File: config.mk
export PLATFORM = asap7
export DESIGN_NAME = rv_id_ex_stage
export DESIGN_NICKNAME = d
export VERILOG_FILES = /design/src/rtl/rv_id_ex_stage.sv
export SDC_FILE = /design/constraint.sdc
export NUM_CORES = 1
export LEC_CHECK = 0
export BUFFER_PORTS_ARGS = -buffer_cell BUFx2_ASAP7_75t_R
export CAP_MARGIN = 20
export CORE_ASPECT_RATIO = 1.5
export CORE_MARGIN = 1.5
export CORE_UTILIZATION = 44
export CORNER = WC
export DETAILED_ROUTE_END_ITERATION = 10
export GPL_ROUTABILITY_DRIVEN = 0
export PLACE_DENSITY = 0.82
export SYNTH_ARGS = -nofsm -noshare
export SYNTH_HDL_FRONTEND = slang
export SYNTH_SLANG_ARGS = --single-unit
File: constraint.sdc
# times in ps, capacitances in fF
create_clock -name clk_i -period 320 [get_ports clk_i]
set_input_delay 16 -clock clk_i [delete_from_list [all_inputs] [get_ports clk_i]]
set_output_delay 16 -clock clk_i [all_outputs]
set_load 0.5 [all_outputs]
File: src/rtl/rv_id_ex_stage.sv
// ID/EX pipeline register for the RV64 core: decodes ALU op select, picks operand 2,
// and optionally forwards from EX/MEM and MEM/WB when RV_IDEX_FWD_EN is defined.
module rv_id_ex_stage #(
  parameter int XLEN = 64
) (
  input  logic            clk_i,
  input  logic            rstn_i,
  input  logic            valid_i,
  input  logic            stall_i,
  input  logic            flush_i,
  input  logic [XLEN-1:0] pc_i,
  input  logic [6:0]      opcode_i,
  input  logic [2:0]      funct3_i,
  input  logic            funct7_5_i,
  input  logic [4:0]      rs1_i,
  input  logic [4:0]      rs2_i,
  input  logic [4:0]      rd_i,
  input  logic [XLEN-1:0] rs1_data_i,
  input  logic [XLEN-1:0] rs2_data_i,
  input  logic [XLEN-1:0] imm_i,
  input  logic            exm_wen_i,
  input  logic [4:0]      exm_rd_i,
  input  logic [XLEN-1:0] exm_data_i,
  input  logic            wb_wen_i,
  input  logic [4:0]      wb_rd_i,
  input  logic [XLEN-1:0] wb_data_i,
  output logic            valid_o,
  output logic [XLEN-1:0] op1_o,
  output logic [XLEN-1:0] op2_o,
  output logic [3:0]      op_sel_o,
  output logic [XLEN-1:0] store_data_o,
  output logic [XLEN-1:0] pc_o,
  output logic [4:0]      rd_o,
  output logic            reg_wen_o,
  output logic            mem_ren_o,
  output logic            mem_wen_o,
  output logic            branch_o,
  output logic            illegal_o
);

  localparam logic [3:0] ALU_AND  = 4'b0000;
  localparam logic [3:0] ALU_OR   = 4'b0001;
  localparam logic [3:0] ALU_ADD  = 4'b0010;
  localparam logic [3:0] ALU_SUB  = 4'b0110;
  localparam logic [3:0] ALU_PASS = 4'b1111;

  // Decode
  logic [3:0] dec_op_sel;
  logic       dec_use_imm, dec_zero_op1, dec_reg_wen, dec_mem_ren;
  logic       dec_mem_wen, dec_branch, dec_illegal;

  always_comb begin
    dec_op_sel   = ALU_PASS;
    dec_use_imm  = 1'b0;
    dec_zero_op1 = 1'b0;
    dec_reg_wen  = 1'b0;
    dec_mem_ren  = 1'b0;
    dec_mem_wen  = 1'b0;
    dec_branch   = 1'b0;
    dec_illegal  = 1'b0;
    case (opcode_i)
      7'b0110011, 7'b0010011: begin
        dec_use_imm = (opcode_i == 7'b0010011);
        dec_reg_wen = 1'b1;
        case (funct3_i)
          3'b000: dec_op_sel = (funct7_5_i && !dec_use_imm) ? ALU_SUB : ALU_ADD;
          3'b111: dec_op_sel = ALU_AND;
          3'b110: dec_op_sel = ALU_OR;
          default: begin
            dec_reg_wen = 1'b0;
            dec_illegal = 1'b1;
          end
        endcase
      end
      7'b0000011: begin
        dec_op_sel  = ALU_ADD;
        dec_use_imm = 1'b1;
        dec_mem_ren = 1'b1;
        dec_reg_wen = 1'b1;
      end
      7'b0100011: begin
        dec_op_sel  = ALU_ADD;
        dec_use_imm = 1'b1;
        dec_mem_wen = 1'b1;
      end
      7'b1100011: begin
        if (funct3_i == 3'b000) begin
          dec_op_sel = ALU_SUB;
          dec_branch = 1'b1;
        end else begin
          dec_illegal = 1'b1;
        end
      end
      7'b0110111: begin
        dec_op_sel   = ALU_ADD;
        dec_use_imm  = 1'b1;
        dec_zero_op1 = 1'b1;
        dec_reg_wen  = 1'b1;
      end
      default: dec_illegal = 1'b1;
    endcase
  end

  // Operand sourcing; EX/MEM beats MEM/WB, x0 is never forwarded
  logic [XLEN-1:0] rs1_val, rs2_val;
`ifdef RV_IDEX_FWD_EN
  always_comb begin
    rs1_val = rs1_data_i;
    if (exm_wen_i && (exm_rd_i == rs1_i) && (rs1_i != 5'd0))
      rs1_val = exm_data_i;
    else if (wb_wen_i && (wb_rd_i == rs1_i) && (rs1_i != 5'd0))
      rs1_val = wb_data_i;
    rs2_val = rs2_data_i;
    if (exm_wen_i && (exm_rd_i == rs2_i) && (rs2_i != 5'd0))
      rs2_val = exm_data_i;
    else if (wb_wen_i && (wb_rd_i == rs2_i) && (rs2_i != 5'd0))
      rs2_val = wb_data_i;
  end
`else
  logic unused_fwd;
  assign unused_fwd = ^{exm_wen_i, exm_rd_i, exm_data_i, wb_wen_i, wb_rd_i, wb_data_i,
                        rs1_i, rs2_i};
  assign rs1_val = rs1_data_i;
  assign rs2_val = rs2_data_i;
`endif

  // Handshake: flush > stall > capture. A flush or a capture with valid_i=0 clears
  // valid and every enable while the datapath holds; stall holds everything.
  logic            valid_q, valid_d;
  logic [XLEN-1:0] op1_q, op1_d, op2_q, op2_d, store_data_q, store_data_d, pc_q, pc_d;
  logic [3:0]      op_sel_q, op_sel_d;
  logic [4:0]      rd_q, rd_d;
  logic            reg_wen_q, reg_wen_d, mem_ren_q, mem_ren_d, mem_wen_q, mem_wen_d;
  logic            branch_q, branch_d, illegal_q, illegal_d;

  always_comb begin
    valid_d      = valid_q;
    op1_d        = op1_q;
    op2_d        = op2_q;
    store_data_d = store_data_q;
    pc_d         = pc_q;
    op_sel_d     = op_sel_q;
    rd_d         = rd_q;
    reg_wen_d    = reg_wen_q;
    mem_ren_d    = mem_ren_q;
    mem_wen_d    = mem_wen_q;
    branch_d     = branch_q;
    illegal_d    = illegal_q;
    if (flush_i || (!stall_i && !valid_i)) begin
      valid_d   = 1'b0;
      reg_wen_d = 1'b0;
      mem_ren_d = 1'b0;
      mem_wen_d = 1'b0;
      branch_d  = 1'b0;
      illegal_d = 1'b0;
    end else if (!stall_i) begin
      valid_d      = 1'b1;
      op1_d        = dec_zero_op1 ? '0 : rs1_val;
      op2_d        = dec_use_imm ? imm_i : rs2_val;
      store_data_d = rs2_val;
      pc_d         = pc_i;
      op_sel_d     = dec_op_sel;
      rd_d         = rd_i;
      reg_wen_d    = dec_reg_wen && (rd_i != 5'd0);
      mem_ren_d    = dec_mem_ren;
      mem_wen_d    = dec_mem_wen;
      branch_d     = dec_branch;
      illegal_d    = dec_illegal;
    end
  end

  always_ff @(posedge clk_i or negedge rstn_i) begin
    if (!rstn_i) begin
      valid_q      <= 1'b0;
      op1_q        <= '0;
      op2_q        <= '0;
      store_data_q <= '0;
      pc_q         <= '0;
      op_sel_q     <= 4'b0000;
      rd_q         <= 5'd0;
      reg_wen_q    <= 1'b0;
      mem_ren_q    <= 1'b0;
      mem_wen_q    <= 1'b0;
      branch_q     <= 1'b0;
      illegal_q    <= 1'b0;
    end else begin
      valid_q      <= valid_d;
      op1_q        <= op1_d;
      op2_q        <= op2_d;
      store_data_q <= store_data_d;
      pc_q         <= pc_d;
      op_sel_q     <= op_sel_d;
      rd_q         <= rd_d;
      reg_wen_q    <= reg_wen_d;
      mem_ren_q    <= mem_ren_d;
      mem_wen_q    <= mem_wen_d;
      branch_q     <= branch_d;
      illegal_q    <= illegal_d;
    end
  end

  assign valid_o      = valid_q;
  assign op1_o        = op1_q;
  assign op2_o        = op2_q;
  assign store_data_o = store_data_q;
  assign pc_o         = pc_q;
  assign op_sel_o     = op_sel_q;
  assign rd_o         = rd_q;
  assign reg_wen_o    = reg_wen_q;
  assign mem_ren_o    = mem_ren_q;
  assign mem_wen_o    = mem_wen_q;
  assign branch_o     = branch_q;
  assign illegal_o    = illegal_q;

endmodule

Word level (Yosys, flattened, before mapping):

Cells that the tools add are included.

* input port bits: 427
* output and inout bits: 271
* bits in registers: 271
* word-level logic and storage cells: 66

* mux-type cells: 29
* reductions and logical operators: 14
* bitwise gates (word level): 2
* eq/ne operators: 9

Operators by type and width (number)
* $mux 64: 2
* $pmux 4 s3: 2
* $eq 7x6->1 const B: 3
* $mux 1: 20
* $eq 7x2->1 const B: 1
* $eq 7x5->1 const B: 1
* $eq 7x7->1 const B: 1
* $eq 3x3->1 const B: 2
* $reduce_or 3->1: 2
* $reduce_bool 5->1: 1
* $mux 4: 1
* $pmux 1 s2: 2
* $reduce_or 2->1: 2
* $logic_and 1x1->1: 3
* $logic_not 1->1: 3
* $logic_not 3->1: 1
* $mux 3: 1
* $pmux 1 s3: 1
* $ne 2x1->1 const B: 1
* $not 1->1: 2
* $reduce_and 2->1: 1
* $logic_or 1x1->1: 1

Longest topological paths before layout:

* depth in word-level cells: 7
* depth in mapped cells: 9
* mapped depth without buffers: 5

Worst setup path before layout:

Ideal clock, no wire load.

* path kind: input to register
* from: in opcode_i[5]
* to: reg op2_q[10], in the netlist op2_o[10]
* library setup time: 10.6 ps
* cell stages on the path: 9
* data required time: 309.4 ps
* arrival time: 312.1 ps
* path buffers: 4
* slack: -2.7 ps
* path through: BUFx6f -> NAND2x2 -> AND2x4 -> OA21x2 -> BUFx12f -> BUFx12f -> OR3x1 -> OA211x2 -> BUFx6f

* cells in the longest elaborated chain, start to end: 4
* elaborated cells between the ends (all ways): 9
* classes of those cells: eq/ne (5); mux (2); reduce/logical (2)

Ends and longest elaborated chain
* from (decl): line 12 `input logic [6:0] opcode_i,`
* $eq 7x6->1, or another cell as far along: line 61 `case (opcode_i)`
* $reduce_or 3->1 (no source line) / $reduce_or 2->1 (equally long branches)
* $pmux 1 s2 *: line 61
* $mux 64 *: line 159 `op2_d = dec_use_imm ? imm_i : rs2_val;`
* to (signal assigned): line 189 `op2_q <= op2_d;`
* to (decl): line 130 `logic [XLEN-1:0] op1_q, op1_d, op2_q, op2_d, store_data_q, store_data_d, pc_q, pc_d;`

Mark *: on every way between the ends. The rest lies on a longest branch, timed or not.
A chain may end at the register's enable or synchronous reset.

Worst setup path after layout:

* from: reg op1_q[51], in the netlist op1_o[51]
* to: out op1_o[51]

RTL lines
* from (decl): line 130
* from (signal assigned): line 188 `op1_q <= op1_d;`
* to (decl): line 28 `output logic [XLEN-1:0] op1_o,`

No word-level cell between the ends.

==> summary.md <==
| Metric | Value |
|---|---|
| Yosys top cell area share | `55.0%` |
| Register area share after synthesis | `55.0%` |
| Core area | `422 µm²` |
| Netlist Area Pre-Place | `187 µm²` |
| DR WL/cell | `2.58 µm` |
| First-pass GRT wire length | `9540 µm` |
| ANT cells | `0` |
| WS Path Type | `flip-flop to output port` |
| Routed WL | `7540 µm` |
| Slowest cell on the critical path | `DFFASRHQNx1` |
| Synthesis-to-layout area growth | `56.6%` |
| Syn. warnings | `1` |
| Worst EP arrival | `295 ps` |
| Post-placement cell count | `2,197` |
| Setup TNS | `0 ps` |
| Net switching power | `0.628 mW` |
| Fin cells | `2,927` |
| Yosys reg bits | `271` |
| Crit-path cells | `INVx1 -> BUFx2` |
| Area of the multi-input gates | `55.4 µm²` |
| Tightest Pin Transition | `113 ps` |
| Core Util, Final | `69.3%` |
| Cell count after synthesis | `1,268` |
| Top cells by area, synth | `DFFASRHQNx1 55%, INVx1 6.5%, AND2x2 6.4%` |
| Post-Syn Area per Cell | `0.147 µm²` |
| Status | `complete, no violations` |
| Worst-Skew Late Latency | `119 ps` |
| Switching share of power | `30.0%` |
| Fillers | `1,341` |
| Sequential share of power | `41.1%` |
| Root Driver | `BUFx8` |
| Via count | `19.8k` |
| Most frequent cell after synthesis | `INVx1` |
| Worst Path Buf+Inv | `2` |
| Peak Freq | `3.21 GHz` |
| CP max stage delay | `102 ps` |
| Commonest cells in the synthesized netlist | `279 x INVx1, 271 x DFFASRHQNx1, 137 x AND2x2, 137 x AO21x1, 135 x OR3x1` |
| Critical path endpoint category | `output port` |
| Worst setup SP type | `flip-flop` |
| VDD IR max | `4.04 mV` |
| Prevailing post-synth register cell | `DFFASRHQNx1` |
| Layout Nets | `3,162` |
| Hpwl dp | `4190 µm` |
| Fin. max-slew vios | `0` |
| Async SR Flop Fraction | `100%` |
| # Max-Cap Violations | `0` |
| Clock tree buffer depth | `3` |
| Die ar. | `560 µm²` |
| Pleak | `3110 nW` |
| Total power | `2.09 mW` |
| H-tree levels | `1` |
| Crit path required time | `304 ps` |
| Drt first pass iters | `4` |
| Number of remaining DRC errors | `0` |
| TritonCTS Sinks | `271` |
| Clock share of power | `26.2%` |
| CTS tree | `built` |
| Reg area | `103 µm²` |
| Die X-Extent | `19.8 µm` |
| Clk slew on worst S/H paths | `27 ps` |
| Row cnt | `93` |
| Type of the worst min-delay path | `primary input to flip-flop` |
| Vias in the first global route | `16.7k` |
| DRT iter0 DRCs | `530` |
| Total track usage | `13.5%` |
| Comb pwr share | `32.7%` |
| Fin. Hold Viols | `0` |
| Crit path time final | `311 ps` |
| Largest delay share family, worst path | `flip-flops` |
| Boundary Pins | `698` |
| I/O Buffers | `547` |
| Relative slew slack | `64.8%` |
| Cell accounting for the most synthesized area | `DFFASRHQNx1` |
| Die height | `28.2 µm` |
| Final worst-path cycle share | `97.2%` |
| Crit path max fanout | `2` |
| Starting Density | `44.3%` |
| Vias per cell | `6.78` |
| Clk_skew | `0 ps` |
| Share of cells above drive strength 1 | `56.7%` |
| Clock buffer count from CTS | `15` |
| Cell variety after synth | `27` |
| Internal cell power | `1.46 mW` |
| Final setup vio count | `0` |
| Antenna viol nets, final | `0` |
| Largest net degree at the start of global routing | `46` |
| GRT overflow | `0` |
| Power per cell area | `7150 mW/mm²` |
[worst paths after layout]
path / start / endpoint / slack [ps] / cells after the start
min: rs2_data_i[20] / store_data_o[20]$_DFFE_PN0P_ / 5 / 5
max reg2reg: op1_o[27]$_DFFE_PN0P_ / op1_o[27]$_DFFE_PN0P_ / 92 / 3
min reg2reg: valid_o$_DFFE_PN0P_ / valid_o$_DFFE_PN0P_ / 91 / 1
max in group asynchronous: rstn_i / op1_o[60]$_DFFE_PN0P_ / 238 / 5
max: op1_o[51]$_DFFE_PN0P_ / op1_o[51] / 9 / 2
min in group asynchronous: rstn_i / store_data_o[61]$_DFFE_PN0P_ / 22 / 5
[sequential cells by signal, indices dropped and copies added (netlist names)]
signal and cells:
op1_o 64, op2_o 64, pc_o 64, store_data_o 64, rd_o 5, op_sel_o 4
branch_o 1, illegal_o 1, mem_ren_o 1, mem_wen_o 1, reg_wen_o 1, valid_o 1
[tightest hold or removal path: cells and delay by family]
| family | cells | cell delay, ps |
|---|---|---|
| buf+inv | 3 | 78 |
| simple gates | 1 | 29 |
| compound gates | 1 | 26 |
[layout by cell type, fill, tap and decap left out, types with 4 or more instances in the layout]
cell type / count
BUFx2: 1275
BUFx3: 17
AND3x1: 6
AND4x1: 5
AO21x1: 137
DFFASRHQNx1: 271
BUFx5: 4
OA211x2: 66
BUFx8: 6
BUFx10: 4
NAND2x1: 5
INVx1: 279
BUFx16f: 12
OR3x1: 135
AND2x2: 137
BUFx6f: 27
AO22x1: 64
TIEHIx1: 271
[stage by stage]
step	hold WS, ps	area [µm²]	worst slack (ps)
5_1_grt	-0.778	292	-3.54
4_1_cts	-51.2	273	23.7
3_3_place_gp	40.9	235	-11.3
3_5_place_dp	41.6	235	-13.5
2_1_floorplan	-12.2	199	2.22
6_report	4.89	292	8.89
[layout make-up]
type | count | share of cell area [%]
clock buffer | 21 | 1.86
inverter | 280 | 4.19
tap | 186 | 1.85
sequential | 271 | 35.1
multi-input combinational | 572 | 18.9
clock inverter | 2 | 0.0748
timing repair buffer | 1324 | 33.9
tie | 271 | 4.05
[metal layers]
layer	up-vias	GRT usage [%]	wire length [µm]
M5	6	5.08	503
M4	450	6.71	1450
M1	6620	-	-
M2	10100	26.3	1910
M6	4	0	0
M7	-	0	3
M3	2663	28.3	3680
[timing repair]
item,CTS,global route
hold buffers,445,262
setup buffers,0,0
setup endpoints to repair,0,0
hold endpoints to repair,511,143
[cell families after synthesis]
logic type / share of synthesized area, %
other: 0.0234
and+or+nand+nor: 13.9
AOI/OAI and AO/OA: 15.7
buffers and inverters: 15.3
DFF: 55.0
[power groups by stage]
stage,Combinational [mW],Clock (mW),Sequential [mW]
4_1_cts,0.601,0.541,0.850
5_1_grt,0.708,0.566,0.862
3_5_place_dp,0.509,0,0.864
2_1_floorplan,0.332,0,0.858
6_report,0.685,0.548,0.859
3_3_place_gp,0.504,0,0.861
Power figures use the tool's default switching activity.
